**config.mk**
```make
export PLATFORM = asap7
export DESIGN_NAME = dmem_arbiter
export DESIGN_NICKNAME = d
export VERILOG_FILES = /design/src/rtl/dmem_arbiter.sv
export SDC_FILE = /design/constraint.sdc
export NUM_CORES = 1
export LEC_CHECK = 0
export BUFFER_PORTS_ARGS = -buffer_cell BUFx2_ASAP7_75t_R
export CORE_MARGIN = 1
export CORE_UTILIZATION = 45
export CORNER = WC
export CTS_BUF_LIST = BUFx2_ASAP7_75t_R
export DETAILED_ROUTE_END_ITERATION = 6
export GPL_TIMING_DRIVEN = 0
export HOLD_SLACK_MARGIN = 10.0
export PLACE_DENSITY = 0.73
export SETUP_SLACK_MARGIN = 2.0
export SYNTH_ARGS = -nofsm -noshare
export SYNTH_HDL_FRONTEND = slang
export SYNTH_SLANG_ARGS = --single-unit
```
**constraint.sdc**
```tcl
# times in ps, capacitances in fF
create_clock -name clk -period 700 [get_ports clk]
set_input_delay 175 -clock clk [delete_from_list [all_inputs] [get_ports clk]]
set_output_delay 175 -clock clk [all_outputs]
set_load 5 [all_outputs]
```
**src/rtl/dmem_arbiter.sv**
```systemverilog
// dmem_arbiter: shares the single-port data memory between the pipeline MEM
// stage and an auxiliary requester (loader / debug). One access per cycle,
// fixed one-cycle read latency, starvation guard for the aux side.
//
// No FSM here; the only sequencing state is the aux wait counter and the
// one-deep response tracker (rspP / rspA) that routes returning read data.
module dmem_arbiter #(
  parameter int ADDR_W     = 8,
  parameter int DATA_W     = 32,
  parameter int STARVE_MAX = 4
) (
  input  logic              clk,
  input  logic              rst,
  input  logic              p_rd,
  input  logic              p_wr,
  input  logic [ADDR_W-1:0] p_addr,
  input  logic [DATA_W-1:0] p_wdata,
  output logic              p_stall,
  output logic              p_rvalid,
  output logic [DATA_W-1:0] p_rdata,
  input  logic              a_req,
  input  logic              a_we,
  input  logic [ADDR_W-1:0] a_addr,
  input  logic [DATA_W-1:0] a_wdata,
  output logic              a_gnt,
  output logic              a_rvalid,
  output logic [DATA_W-1:0] a_rdata,
  output logic [ADDR_W-1:0] m_addr,
  output logic [DATA_W-1:0] m_wdata,
  output logic              m_read,
  output logic              m_write,
  input  logic [DATA_W-1:0] m_rdata
);

  localparam logic [3:0] StarveLim = 4'(STARVE_MAX);

  logic              pReq;
  logic              pRead;
  logic              auxWin;
  logic              pWin;
  logic [3:0]        waitCnt;
  logic              rspP;
  logic              rspA;
  logic [DATA_W-1:0] pHold;
  logic [DATA_W-1:0] aHold;
  logic [ADDR_W-1:0] addrHold;
  logic [DATA_W-1:0] wdataHold;

  // Grant decision; a write+read pipeline request is treated as a write only.
  always_comb begin
    pReq   = p_rd | p_wr;
    pRead  = p_rd & ~p_wr;
    auxWin = ~rst & a_req & (~pReq | (waitCnt == StarveLim));
    pWin   = ~rst & pReq & ~auxWin;
  end

  assign p_stall = pReq & auxWin;
  assign a_gnt   = auxWin;

  // Memory command follows the winner; address/data park on the last access when idle.
  always_comb begin
    m_read  = 1'b0;
    m_write = 1'b0;
    m_addr  = addrHold;
    m_wdata = wdataHold;
    if (auxWin) begin
      m_read  = ~a_we;
      m_write = a_we;
      m_addr  = a_addr;
      m_wdata = a_wdata;
    end else if (pWin) begin
      m_read  = pRead;
      m_write = p_wr;
      m_addr  = p_addr;
      m_wdata = p_wdata;
    end
  end

  // Wait counter, response tracker, parked command and read-data holding registers.
  always_ff @(posedge clk) begin
    if (rst) begin
      waitCnt   <= '0;
      rspP      <= 1'b0;
      rspA      <= 1'b0;
      pHold     <= '0;
      aHold     <= '0;
      addrHold  <= '0;
      wdataHold <= '0;
    end else begin
      if (auxWin || pWin) begin
        addrHold  <= m_addr;
        wdataHold <= m_wdata;
      end
      if (a_req && !auxWin) begin
        if (waitCnt != StarveLim) waitCnt <= waitCnt + 4'd1;
      end else begin
        waitCnt <= '0;
      end
      rspP <= pWin & pRead;
      rspA <= auxWin & ~a_we;
      if (rspP) pHold <= m_rdata;
      if (rspA) aHold <= m_rdata;
    end
  end

  // Read return; a response registered just before reset is suppressed while rst is high.
  always_comb begin
    p_rvalid = rspP & ~rst;
    a_rvalid = rspA & ~rst;
    p_rdata  = '0;
    a_rdata  = '0;
    if (!rst) begin
      p_rdata = rspP ? m_rdata : pHold;
      a_rdata = rspA ? m_rdata : aHold;
    end
  end

endmodule
```
**asap7_excerpts/config.mk**
```make
# Some lines of asap7/config.mk
# A value set with ?= is a default, which the design's own settings replace.
export DONT_USE_CELLS          = *x1p*_ASAP7* *xp*_ASAP7*
export DONT_USE_CELLS          += SDF* ICG*
export MIN_ROUTING_LAYER       ?= M2
export MIN_CLK_ROUTING_LAYER   ?= M4
export MAX_ROUTING_LAYER       ?= M7
```
**asap7_excerpts/tech.lef**
```lef
# Some lines of asap7/lef/asap7_tech_1x_201209.lef
LAYER M2
  TYPE ROUTING ;
  DIRECTION HORIZONTAL ;
  WIDTH 0.018 ;
  PITCH 0.045 0.036 ;
END M2
LAYER M3
  TYPE ROUTING ;
  DIRECTION VERTICAL ;
  PITCH 0.036 ;
  WIDTH 0.018 ;
END M3
LAYER M4
  TYPE ROUTING ;
  DIRECTION HORIZONTAL ;
  PITCH 0.048 ;
  WIDTH 0.024 ;
END M4
LAYER M5
  TYPE ROUTING ;
  DIRECTION VERTICAL ;
  PITCH 0.048 ;
  WIDTH 0.024 ;
END M5
LAYER M6
  TYPE ROUTING ;
  DIRECTION HORIZONTAL ;
  PITCH 0.064 ;
  WIDTH 0.032 ;
END M6
LAYER M7
  TYPE ROUTING ;
  DIRECTION VERTICAL ;
  PITCH 0.064 ;
  WIDTH 0.032 ;
  TYPE ROUTING ;
  DIRECTION VERTICAL ;
END M7
# Some lines of asap7/lef/asap7sc7p5t_28_R_1x_220121a.lef
SITE asap7sc7p5t
  CLASS CORE ;
  SIZE 0.054 BY 0.270 ;
END asap7sc7p5t
```
**asap7_excerpts/setRC.tcl**
```tcl
# Some lines of asap7/setRC.tcl
# Resistance in kohm and capacitance in fF, per um of wire. Final timing uses extracted values instead.
set_layer_rc -layer M2 -resistance 4.62311E-02 -capacitance 1.84542E-01
set_layer_rc -layer M3 -resistance 3.63251E-02 -capacitance 1.53955E-01
set_layer_rc -layer M4 -resistance 2.03083E-02 -capacitance 1.89434E-01
set_layer_rc -layer M5 -resistance 1.93005E-02 -capacitance 1.71593E-01
set_layer_rc -layer M6 -resistance 1.18619E-02 -capacitance 1.76146E-01
set_layer_rc -layer M7 -resistance 1.25311E-02 -capacitance 1.47030E-01
set_wire_rc -signal -resistance 3.23151E-02 -capacitance 1.73323E-01
set_wire_rc -clock -resistance 5.13971E-02 -capacitance 1.44549E-01
```
**asap7_excerpts/cells.lib**
```liberty
/* Parts of the Liberty data used for synthesis and timing (excerpt, values as in the source). It
   holds, for a selection of cell families, the type with the most total area after synthesis (run
   1). Some cells of the worst setup path after synthesis (run 1) are included. Delay tables are
   given for some arcs of that path. Where several tables fit an arc's edges, the slowest sets its
   delay; tables that set no delay on this path are left out. The other tables are samples, cut to
   their first index points. All files have the units and conditions of the first. Other cells,
   attributes and tables are omitted. */
/* asap7/lib/NLDM/asap7sc7p5t_INVBUF_RVT_SS_nldm_220122.lib.gz */
library (asap7sc7p5t_INVBUF_RVT_SS_nldm_211120) {
  delay_model : table_lookup;
  capacitive_load_unit (1,ff);
  leakage_power_unit : "1pW";
  time_unit : "1ps";
  voltage_unit : "1V";
  input_threshold_pct_fall : 50;
  input_threshold_pct_rise : 50;
  nom_temperature : 100;
  nom_voltage : 0.63;
  output_threshold_pct_fall : 50;
  output_threshold_pct_rise : 50;
  slew_lower_threshold_pct_fall : 10;
  slew_lower_threshold_pct_rise : 10;
  slew_upper_threshold_pct_fall : 90;
  slew_upper_threshold_pct_rise : 90;
  operating_conditions (PVT_0P63V_100C) {
    process : 1;
    temperature : 100;
    voltage : 0.63;
  }
  lu_table_template (delay_template_7x7_x1) {
    variable_1 : input_net_transition;
    variable_2 : total_output_net_capacitance;
  }
  cell (BUFx2_ASAP7_75t_R) {
    area : 0.0729;
    leakage_power () {
      value : 1885.9;
    }
    pin (Y) {
      direction : output;
      function : "A";
    }
    pin (A) {
      direction : input;
      capacitance : 0.5065;
    }
  }
  cell (BUFx6f_ASAP7_75t_R) {
    area : 0.1458;
    pin (Y) {
      direction : output;
      function : "A";
      timing () {
        related_pin : "A";
        timing_sense : positive_unate;
        timing_type : combinational;
        cell_rise (delay_template_7x7_x1) {
          index_1 ("5, 10, 20, 40, 80, 160, 320");
          index_2 ("2.88, 5.76, 11.52, 23.04, 46.08, 92.16, 184.32");
          values ( \
            "20.5335, 24.3213, 31.0418, 43.7513, 68.6791, 118.332, 217.476", \
            "22.4354, 26.2877, 32.9521, 45.683, 70.6435, 120.283, 219.439", \
            "26.0903, 29.8465, 36.5101, 49.2132, 74.2049, 123.891, 223.056", \
            "32.6793, 36.4116, 43.1712, 55.8653, 80.8319, 130.511, 229.672", \
            "41.9632, 45.89, 52.7456, 65.4894, 90.5078, 140.126, 239.295", \
            "55.0518, 59.2984, 66.3618, 79.146, 104.113, 153.693, 252.871", \
            "72.2747, 77.3622, 84.9622, 97.9026, 122.668, 172.183, 271.924" \
          );
        }
      }
    }
    pin (A) {
      direction : input;
      capacitance : 1.11924;
    }
  }
  cell (INVx3_ASAP7_75t_R) {
    area : 0.0729;
    pin (Y) {
      direction : output;
      function : "!A";
      timing () {
        related_pin : "A";
        timing_sense : negative_unate;
        timing_type : combinational;
        cell_fall (delay_template_7x7_x1) {
          index_1 ("5, 10, 20, 40, 80, 160, 320");
          index_2 ("1.44, 2.88, 5.76, 11.52, 23.04, 46.08, 92.16");
          values ( \
            "6.6227, 9.01092, 13.7301, 23.0647, 41.7038, 78.8235, 153.192", \
            "8.48408, 10.7849, 15.5199, 24.868, 43.4394, 80.6075, 154.987", \
            "11.2209, 14.3869, 19.3142, 28.6378, 47.1749, 84.3335, 158.761", \
            "14.9617, 19.5175, 26.2252, 36.3408, 54.9979, 92.0915, 166.119", \
            "19.9924, 26.2912, 36.0137, 49.9321, 70.5074, 107.595, 181.751", \
            "26.8484, 35.6306, 49.2485, 68.9588, 97.2567, 138.824, 212.603", \
            "35.8842, 48.1267, 66.9776, 94.812, 134.175, 191.672, 275.878" \
          );
        }
      }
    }
    pin (A) {
      direction : input;
      capacitance : 1.64217;
    }
  }
}
/* asap7/lib/NLDM/asap7sc7p5t_OA_RVT_SS_nldm_211120.lib.gz */
library (asap7sc7p5t_OA_RVT_SS_nldm_211120) {
  lu_table_template (delay_template_7x7_x1) {
    variable_1 : input_net_transition;
    variable_2 : total_output_net_capacitance;
  }
  cell (OA211x2_ASAP7_75t_R) {
    area : 0.11664;
    leakage_power () {
      value : 2244.72;
    }
    pin (Y) {
      direction : output;
      function : "(A1 * B * C) + (A2 * B * C)";
      timing () {
        related_pin : "C";
        timing_sense : positive_unate;
        timing_type : combinational;
        when : "(A1 * A2 * B)";
        cell_fall (delay_template_7x7_x1) {
          index_1 ("5, 10, 20, 40, 80, 160, 320");
          index_2 ("1.44, 2.88, 5.76, 11.52, 23.04, 46.08, 92.16");
          values ( \
            "55.3076, 61.622, 71.4805, 87.7391, 116.997, 173.55, 285.534", \
            "56.8892, 63.1709, 73.0247, 89.2667, 118.586, 175.052, 287.016", \
            "60.2558, 66.5479, 76.3532, 92.6877, 122.004, 178.452, 290.452", \
            "67.6786, 73.9354, 83.786, 100.105, 129.462, 185.945, 297.911", \
            "82.7357, 88.9136, 98.7675, 115.105, 144.441, 200.895, 312.886", \
            "109.168, 115.834, 126.065, 142.508, 171.878, 228.248, 340.224", \
            "146.833, 154.321, 165.662, 183.218, 213.314, 269.73, 381.673" \
          );
        }
      }
    }
    pin (A1) {
      direction : input;
      capacitance : 0.452518;
    }
    pin (A2) {
      direction : input;
      capacitance : 0.481403;
    }
    pin (B) {
      direction : input;
      capacitance : 0.364942;
    }
    pin (C) {
      direction : input;
      capacitance : 0.375156;
    }
  }
}
/* asap7/lib/NLDM/asap7sc7p5t_SEQ_RVT_SS_nldm_220123.lib */
library (asap7sc7p5t_SEQ_RVT_SS_nldm_220123) {
  power_lut_template (passive_power_template_7x1) {
    variable_1 : input_transition_time;
  }
  cell (DFFHQNx1_ASAP7_75t_R) {
    area : 0.2916;
    leakage_power () {
      value : 3148.24;
    }
    pin (QN) {
      direction : output;
      function : "IQN";
    }
    pin (CLK) {
      direction : input;
      capacitance : 0.446638;
      internal_power () {
        when : "(!D * !QN)";
        fall_power (passive_power_template_7x1) {
          index_1 ("5, 10");
          values ( \
            "0.451302, 0.449199" \
          );
        }
      }
    }
    pin (D) {
      direction : input;
      capacitance : 0.524726;
    }
    ff (IQN,IQNN) {
      clocked_on : "CLK";
      next_state : "!D";
    }
  }
}
```
* Word-level counts from Yosys, hierarchy flattened
Index checks and enable logic that the tools add are counted. W data, S select, Z words.
Storage, ports and cells: logic and storage cells 44, input port bits 118, output and inout bits 110, bits in registers 110
Operators by class: bitwise operators 18, reductions and logical operators 4, add/sub/neg operators 1, equal/unequal tests 2, muxes and demuxes 12
Operators with widths (count):
- $mux W32 | 6
- $mux W8 | 2
- $and A1 B1 Y1 | 10
- $not A1 Y1 | 6
- $add A4 B1 Y4 const B | 1
- $eq A4 B3 Y1 const B | 1
- $mux W1 | 4
- $ne A4 B3 Y1 const B | 1
- $or A1 B1 Y1 | 2
- $reduce_or A2 Y1 | 1
- $logic_and A1 B1 Y1 | 1
- $logic_not A1 Y1 | 1
- $logic_or A1 B1 Y1 | 1

* Logic depth before layout (Yosys ltp)
Gate-level depths: netlist (run 1).
depth in word-level cells 8, gate-level depth with buffers 8, depth with buffers taken out 5

* Worst setup path before layout (run 1)
OpenSTA, ideal clock, no wires.
kind input to output, start point in rst, end point out a_rdata[31], cell stages on the path 7, path buffers 5, data arrival time 442.6 ps, required time 525.0 ps, setup slack 82.4 ps, cell sequence BUFx6f INVx3 BUFx6f BUFx2 BUFx2 OA211x2 BUFx2
Between the ends: word-level cells in the longest chain between the ends 1
RTL lines:
- from (decl) | RTL line 13 | input logic rst,
- $mux W32
- to (decl) | RTL line 27 | output logic [DATA_W-1:0] a_rdata,
No other way between the ends.

* Worst setup path after layout (run 1)
start point in rst, end point out p_rdata[31]
Between the ends: word-level cells in the longest chain between the ends 1
RTL lines:
- $mux W32
- to (decl) | RTL line 20 | output logic [DATA_W-1:0] p_rdata,
No other way between the ends.

* Cells and area after synthesis (run 1), for the excerpt's cell types
Instances and area:
- DFFHQNx1 | count 110, total area 32.076 um^2
- OA211x2 | count 103, total area 12.014 um^2
- BUFx2 | count 102, total area 7.436 um^2
- BUFx6f | count 43, total area 6.269 um^2
- INVx3 | count 1, total area 0.073 um^2
- other types (24) | count 240, total area 26.346 um^2
- total | count 599, total area 84.214 um^2

* Cell delays on the worst setup path before layout (run 1)
OpenSTA, ideal clock, no wires.
Start of the path: kind input to output, arrival at the input port 175.0 ps
Arc by arc:
- BUFx6f | pins A -> Y, transitions rise -> rise, input slew 0.0 ps, output load 7.26 fF, cell delay 24.1 ps
- INVx3 | pins A -> Y, transitions rise -> fall, input slew 23.3 ps, output load 2.54 fF, cell delay 14.4 ps
- BUFx6f | pins A -> Y, transitions fall -> fall, input slew 14.4 ps, output load 8.00 fF, cell delay 32.4 ps
- BUFx2 | pins A -> Y, transitions fall -> fall, input slew 20.7 ps, output load 6.38 fF, cell delay 47.3 ps
- BUFx2 | pins A -> Y, transitions fall -> fall, input slew 38.5 ps, output load 3.67 fF, cell delay 46.3 ps
- OA211x2 | pins C -> Y, transitions fall -> fall, input slew 25.9 ps, output load 0.51 fF, cell delay 58.4 ps
- BUFx2 | pins A -> Y, transitions fall -> fall, input slew 19.7 ps, output load 5.52 fF, cell delay 44.7 ps
End of the path: data arrival time 442.6 ps, required time 525.0 ps, setup slack 82.4 ps

==> out/results.tsv, run 1 <==
metric	value	unit
timing.critical_path.arrival	511	ps
seq_area_frac_synth	38.1	%
max_clock_freq	1460	MHz
drt_iter0_markers	217	
area_added_between_synthesis_and_finish	29.2	%
boundaryPins	228	
timing.critical_path.required	525	ps
critical_path.reg2reg.startpoint	waitCnt[0]	
synth-seq-cells	110	
cts_hold_buffers	0	
worst_hold_slack	73.5	ps
postLayoutCellArea	109	sq um
row_count	50	
clockPowerShare	19.9	%
rr_worst_depth	9	
vdd.ir_drop.worst	0.922	mV
synthMostInstantiatedCell	DFFHQNx1	
share_seq_of_total_power	48.2	%
die_w	15.7	um
cts.sinks	110	
placed_cells	925	
drt_drc_violations_left	0	
synth_area_leader_cell	DFFHQNx1	
path_class	input pin to output port	
clockRootBuffer	BUFx2	
p_leak	1660	nW
htree_levels	3	
worst_setup_path_endpoint	p_rdata[31]	
slew_headroom	72.3	%
outcome	completed	
powerDensity	3030	nW/um^2
io_buffer_count	226	
netlist_top_cells_area	DFFHQNx1 38%, OA211x2 14%, BUFx2 8.8%, BUFx6f 7.4%, AO221x1 6.6%	
placeableCoreArea	184	sq um
startpoint_type	input pin	
syn_avg_cell_area	0.141	sq um
vertical_extent_of_the_die	15.7	um
synth_ff_type	DFFHQNx1	
wl_m3	969	um
gp_congestion	0.577	
type_of_destination_of_the_critical_path	output port	
layout.cells.non_filler	948	
pin_count_of_the_biggest_net_entering_global_routing	19	
path_max_fanout	10	
number_of_endpoints_failing_setup_at_the_final_stage	0	
grt_pass1_vias	6567	
detail_route.wirelength.m2	747	um
detailroute.via_count	6586	
final_nets	961	
postSynth.asyncResetShare	0	%
rsz0062_at_grt	yes	
timing.setup.tns	0	ps
post_route_cells_drive_above_1_share	66.7	%
share_of_the_synthesized_area_in_the_top_cell_type	38.1	%
routed_via_density	6.95	
max-cap-violations	0	
grt_overflow	0	
synth_common_cells	110 x DFFHQNx1, 103 x OA211x2, 102 x BUFx2, 62 x NAND2x1, 43 x BUFx6f	
syn_inst	599	
netSwitchingPower	0.101	mW
fp.dieArea	246	sq um
tcrit_tclk_final	98.0	%
startpoint_of_the_worst_setup_timing_path	rst	
worst_clock_skew	12.5	ps
worst_setup_hold_path_clk_slew	80	ps
placedInstanceArea	104	sq um
worst_hold_path_type	input pin to flip-flop	
final.min_clock_period	686	ps
p_sw_share	30.6	%
detail_route.wirelength	2.08	mm
cts_max_path_buffers	2	
yosysWarningCount	1	
grtUsageTotal	10.0	%
cts-buffers-inserted	9	
clock_latency	111	ps
synth_area	84.2	sq um
worst_r2r_endpoint	wdataHold[4]	
internal_power	0.227	mW
cts_tree	done	
report.final.hold_viol_count	0	
postRouteAntennaNets	0	
worst-slew-pin-transition	88.7	ps
setup.reg_to_reg.worst_slack	238	ps
syn-num-nets	717	
detailedRoute.firstPassIterationCount	4	
diodes	0	
initial_utilization	45.8	%
grt_pass1_wl	3.18	mm
wl_per_cell	2.19	um
power_frac_comb	31.9	%
dp.final_hpwl	1.64	mm
m4WireLength	259	um
yosysUniqueCellTypes	29	
slew_violations	0	
-- kinds of logic after synthesis --
group                  count (synthesis)  synth area share [%]
AND/OR/NAND/NOR                       86                  9.21
buffers and inverters                171                  20.0
AO/OA/AOI/OAI                        230                  32.3
flip-flops                           110                  38.1
XOR/XNOR                               2                 0.381
-- flip-flops by register name, summed over array words and instances, names as in the netlist --
| name | flops |
|---|---|
| waitCnt | 4 |
| aHold | 32 |
| pHold | 32 |
| addrHold | 8 |
| rspP | 1 |
| rspA | 1 |
| wdataHold | 32 |
-- worst min-delay path by stage --
| stage | startpoint | end | slack (ps) | cells past startpoint |
|---|---|---|---|---|
| after detailed placement | waitCnt[0] | waitCnt[0] | 110 | 1 |
| after floorplan | waitCnt[0] | waitCnt[0] | 103 | 1 |
| after CTS | a_we | rspA | 67 | 2 |
| after global placement | waitCnt[0] | waitCnt[0] | 107 | 1 |
| final | a_we | rspA | 73 | 2 |
| after global routing | a_we | rspA | 61 | 2 |
-- worst max-delay path, cell delays in order --
cell and delay [ps]:
BUFx6f 26, INVx3 17, BUFx6f 35, BUFx2 55, BUFx2 58, OA211x2 64
BUFx2 33, BUFx2 42
-- layout make-up --
cell class,count,area (sq um)
Sequential cell,110,32.1
Clock buffer,10,0.729
Timing Repair Buffer,237,20.4
Tap cell,100,2.92
Inverter,11,0.525
Clock inverter,6,0.758
Buffer,156,16.1
Fill cell,949,74.9
Multi-Input combinational cell,318,35.3
-- layer usage --
layer / share of wire, % / GRT usage [%] / up-vias
M1: - / - / 2544
M2: 36 / 21.6 / 3481
M5: 4.9 / 3.60 / 0
M3: 47 / 19.5 / 439
M4: 12 / 4.28 / 122
M7: 0 / 0 / -
M6: 0 / 0 / 0
-- through the flow --
stage | power (mW) | worst slack, ps | utilization (%)
floorplan | 0.234 | 82.4 | -
global placement | 0.259 | 14.3 | 56.4
global route | 0.339 | -4.76 | 59.2
finish | 0.329 | 14.3 | 59.2
CTS | 0.323 | 2.01 | 57.7
detailed placement | 0.260 | 10.9 | 56.4
-- power by group through the flow --
| stage | Clock, mW | Combinational, mW | Sequential [mW] |
|---|---|---|---|
| global placement | 0 | 0.0950 | 0.164 |
| global route | 0.0707 | 0.109 | 0.159 |
| floorplan | 0 | 0.0699 | 0.164 |
| detailed placement | 0 | 0.0957 | 0.165 |
| finish | 0.0656 | 0.105 | 0.159 |
| CTS | 0.0662 | 0.0982 | 0.159 |
-- cell usage in the layout (no fill, tap or decap), drive strengths merged --
cell and count:
BUF 403, DFFHQN 110, OA211 103, NAND2 63
OA21 40, AOI21 38, AO221 38, INV 16
NOR2 6, AND2 6, AO21 5, OR3 4
AND3 4, AO32 3, OAI21 3, OR2 1
OR4 1, AND4 1, XOR2 1, XNOR2 1
CKINVDC 1
-- repair_timing --
| item | in CTS | in global routing |
|---|---|---|
| cloned | 0 | 2 |
| gates resized for setup | 40 | 102 |
| endpoints found under the setup margin | 42 | 47 |
| pin swaps | 0 | 4 |
| setup buffers | 3 | 6 |
No activity file was read; power rests on OpenSTA's default activity.
==> run 2: changes to the inputs <==
- PLACE_DENSITY: 0.73 -> 0.76
- clock period: 700 -> 610 ps (I/O delays scaled with it)
==> out/results.tsv, run 2 (synthesis results as in run 1) <==
metric	value	unit
pin_count_of_the_biggest_net_entering_global_routing	19	
postRouteAntennaNets	0	
grt_pass1_vias	6246	
timing.critical_path.required	458	ps
rsz0062_at_grt	yes	
io_buffer_count	226	
worst_hold_slack	48.9	ps
boundaryPins	228	
final_cell_mix	231 x BUFx2, 124 x BUFx6f, 110 x DFFHQNx1, 103 x OA211x2, 62 x NAND2x1	
mostFrequentLayoutCell	BUFx2	
final.min_clock_period	649	ps
grt_pass1_wl	3.14	mm
grtUsageTotal	9.97	%
number_of_endpoints_failing_setup_at_the_final_stage	43	
diodes	0	
placed_cells	925	
area_added_between_synthesis_and_finish	36.0	%
row_count	50	
cts-buffers-inserted	9	
timing.critical_path.arrival	496	ps
max-cap-violations	0	
max_clock_freq	1540	MHz
fp.dieArea	246	sq um
outcome	finished with violations	
tcrit_tclk_final	106	%
post_route_cells_drive_above_1_share	67.1	%
fin_ws	-38.9	ps
initial_utilization	45.8	%
routed_via_density	7.01	
detail_route.wirelength	2.10	mm
worst_setup_hold_path_clk_slew	81	ps
htree_levels	3	
slew_violations	0	
vdd.ir_drop.worst	1.14	mV
violations_in_the_final_reports	setup timing	
slew_headroom	72.8	%
finalPower	0.384	mW
cts.sinks	110	
top_regs	aHold x32, pHold x32, wdataHold x32	
startpoint_type	flip-flop	
report.final.hold_viol_count	0	
drt_iter0_markers	211	
type_of_destination_of_the_critical_path	output port	
layout.cells.non_filler	958	
final_nets	971	
detailroute.via_count	6715	
setup_slack_placement	-33.9	ps
setup.reg_to_reg.worst_slack	153	ps
vertical_extent_of_the_die	15.7	um
worst_hold_path_type	input pin to flip-flop	
powerDensity	3350	nW/um^2
cts_max_path_buffers	2	
wl_per_cell	2.19	um
worst_clock_skew	10.9	ps
clock_latency	110	ps
path_class	flip-flop to output port	
cts_tree	done	
placeableCoreArea	184	sq um
gp_congestion	0.570	
p_leak	1880	nW
clockRootBuffer	BUFx2	
detailedRoute.firstPassIterationCount	4	
drt_drc_violations_left	0	
dp.final_hpwl	1.57	mm
path_max_fanout	8	
die_w	15.7	um
worst-slew-pin-transition	87.0	ps
grt_overflow	0	
run 2: cell types whose count changed in the layout (fill, tap and decap cells not counted), sizes merged:
cell	delta
BUF	+9
INV	+1
run 2: power breakdown:
group / internal, mW / switching, mW / leakage (nW) / total (mW)
clock: 0.0169 / 0.0570 / 17.5 / 0.0739
combinational: 0.0708 / 0.0557 / 1570 / 0.128
sequential: 0.178 / 0.00370 / 292 / 0.182
total: 0.266 / 0.116 / 1880 / 0.384
run 2: final cells by class:
type / count / area, sq um
flip-flops and latches: 110 / 32.1
fillers: 941 / 69.2
clock inverters: 7 / 0.787
repair buffers: 253 / 24.6
multi-input cells: 318 / 35.3
plain buffers: 150 / 17.7
clock buffers: 9 / 0.656
inverters: 11 / 0.525
well taps: 100 / 2.92
run 2: per-stage QoR:
step                      TNS [ps]  util (%)  instance area, sq um
after detailed placement     -1505      56.4                   104
after global routing         -2555      62.4                   115
after global placement       -1414      56.4                   104
after CTS                    -1717      59.8                   110
after floorplan                  0         -                  84.2
final                        -1504      62.4                   115
run 2: metal layers:
metal | vias up | routed length [um] | GRT usage (%)
M1 | 2564 | - | -
M2 | 3559 | 772 | 22.0
M3 | 473 | 934 | 18.0
M4 | 119 | 296 | 5.74
M5 | 0 | 97 | 3.38
M6 | 0 | 0 | 0
M7 | - | 0 | 0
run 2: path summary, 6_finish.rpt:
kind	from	to	depth (start not counted)
max	waitCnt[3]	m_wdata[6]	8
min	a_we	rspA	2
max reg2reg	waitCnt[3]	wdataHold[5]	9
min reg2reg	pHold[11]	pHold[11]	2
run 2: timing repair:
action | CTS | global route
gates resized for setup | 170 | 136
endpoints found under the setup margin | 106 | 103
pin swaps | 6 | 8
hold buffers | 0 | 0
setup buffers | 8 | 11
gates cloned | 4 | 4
run 2: critical path, stage by stage (launching register included):
cell and delay, ps:
DFFHQNx1 102, AND2x4 38, AO32x1 47, BUFx6f 35, NAND2x2 27, BUFx12f 41, BUFx6f 31, OA21x2 33
BUFx6f 28
==> run 3: changes to the inputs <==
- PLACE_DENSITY: 0.76 -> 0.73
- RECOVER_POWER: not set -> 100
- SETUP_SLACK_MARGIN: 2.0 -> 50.0
- clock period: 610 -> 710 ps (I/O delays scaled with it)
==> out/results.tsv, run 3 (synthesis results as in run 1) <==
metric	value	unit
filler_cell_count	933	
clockRootBuffer	BUFx2	
htree_levels	3	
worst_hold_path_type	input pin to flip-flop	
fraction_of_m2_tracks_used_by_global_routing	22.2	%
die_w	15.7	um
vertical_extent_of_the_die	15.7	um
initial_utilization	45.8	%
type_of_destination_of_the_critical_path	output port	
worst-slew-pin-transition	87.5	ps
worst_setup_path_endpoint	a_rdata[18]	
cts.sinks	110	
top_regs	aHold x32, pHold x32, wdataHold x32	
vdd.ir_drop.worst	0.914	mV
io_buffer_count	226	
detailedRoute.firstPassIterationCount	4	
worst_path_max_delay_cell	OA211x2	
area_added_between_synthesis_and_finish	32.0	%
final_nets	971	
drt_iter0_markers	184	
critPathMostFrequentCell	BUFx2	
p_leak	1730	nW
post_route_cells_drive_above_1_share	67.0	%
worst_hold_slack	76.1	ps
boundaryPins	228	
dp.final_hpwl	1.64	mm
number_of_endpoints_failing_setup_at_the_final_stage	0	
crit_chain	BUFx6f -> INVx1 -> BUFx6f -> BUFx2 -> BUFx2 -> OA211x2 -> BUFx2 -> BUFx2	
startpoint_of_the_worst_setup_timing_path	rst	
grtUsageTotal	10.3	%
rsz0062_at_grt	yes	
critical_path.reg2reg.startpoint	waitCnt[3]	
cts-buffers-inserted	9	
timing.critical_path.arrival	518	ps
max_clock_freq	1440	MHz
final_cell_mix	294 x BUFx2, 110 x DFFHQNx1, 103 x OA211x2, 89 x BUFx6f, 62 x NAND2x1	
powerDensity	2950	nW/um^2
path_max_fanout	10	
worst_setup_hold_path_clk_slew	78	ps
slew_headroom	72.7	%
gp_congestion	0.577	
grt_overflow	0	
row_count	50	
outcome	completed	
clock_latency	111	ps
placeableCoreArea	184	sq um
routed_via_density	6.97	
postRouteAntennaNets	0	
path_class	input pin to output port	
fp.dieArea	246	sq um
grt_most_used_layer	M2	
mostFrequentLayoutCell	BUFx2	
report.final.hold_viol_count	0	
diodes	0	
worst_clock_skew	12.4	ps
finalPower	0.328	mW
rr_worst_depth	10	
drt_drc_violations_left	0	
cts_tree	done	
pin_count_of_the_biggest_net_entering_global_routing	19	
worst_r2r_endpoint	wdataHold[4]	
grt_pass1_wl	3.26	mm
cts_max_path_buffers	2	
max-cap-violations	0	
timing.critical_path.required	533	ps
wl_per_cell	2.21	um
detailroute.via_count	6675	
setup.reg_to_reg.worst_slack	212	ps
tcrit_tclk_final	97.9	%
globalRoutem4Util	4.38	%
worst_path_largest_cell_delay	61	ps
final.min_clock_period	695	ps
gr-usage-m3	20.1	%
grt_pass1_vias	6613	
detail_route.wirelength	2.11	mm
startpoint_type	input pin	
slew_violations	0	
==> run 3: cell types whose count changed in the layout (fill, tap and decap cells not counted), sizes merged <==
cell / before / now
INV: 17 / 16
BUF: 412 / 413
==> run 3: worst min-delay path by stage <==
stage               cells after the start       start          to  slack (ps)
global route                            2        a_we        rspA          63
detailed placement                      1  waitCnt[0]  waitCnt[0]         110
CTS                                     2        a_we        rspA          69
global placement                        1  waitCnt[0]  waitCnt[0]         107
finish                                  2        a_we        rspA          76
floorplan                               1  waitCnt[0]  waitCnt[0]         103
==> run 3: final cells by class <==
| cell class | instances | area, sq um | share of cell area (%) |
|---|---|---|---|
| flip-flops and latches | 110 | 32.1 | 28.9 |
| clock inverters | 6 | 0.758 | 0.682 |
| well taps | 100 | 2.92 | 2.62 |
| inverters | 11 | 0.525 | 0.472 |
| repair buffers | 243 | 21.3 | 19.2 |
| plain buffers | 160 | 17.5 | 15.8 |
| multi-input cells | 318 | 35.3 | 31.8 |
| clock buffers | 10 | 0.729 | 0.656 |
==> run 3: through the flow <==
stage / instance area (sq um) / setup slack [ps] / util, % / std cells / setup TNS, ps
after floorplan: 84.2 / 87.4 / - / 599 / 0
after global placement: 104 / 19.3 / 56.4 / 925 / 0
after detailed placement: 104 / 15.9 / 56.4 / 925 / 0
after CTS: 110 / 16.2 / 60.1 / 953 / 0
after global routing: 111 / -3.70 / 60.5 / 958 / -33.2
final: 111 / 14.7 / 60.5 / 958 / 0
==> run 3: critical path, delay by kind of cell <==
kind	cells	cell delay (ps)
compound gates	1	61
buf+inv	7	275
==> run 3: per-layer routing <==
layer,up-vias,wire length [um]
M7,-,0
M4,119,255
M3,452,985
M1,2564,-
M6,0,0
M5,0,105
M2,3540,767
==> run 3: power by group <==
group	switching (mW)	internal [mW]
clock network	0.0491	0.0155
registers	0.00318	0.153
logic	0.0477	0.0576
total	0.100	0.226
==> run 3: timing repair <==
| action | in CTS | in global routing |
|---|---|---|
| gates resized for setup | 159 | 29 |
| setup endpoints to repair | 105 | 105 |
| pin swaps | 4 | 3 |
| hold buffers | 0 | 0 |
| setup buffers | 10 | 4 |
| cloned | 2 | 1 |
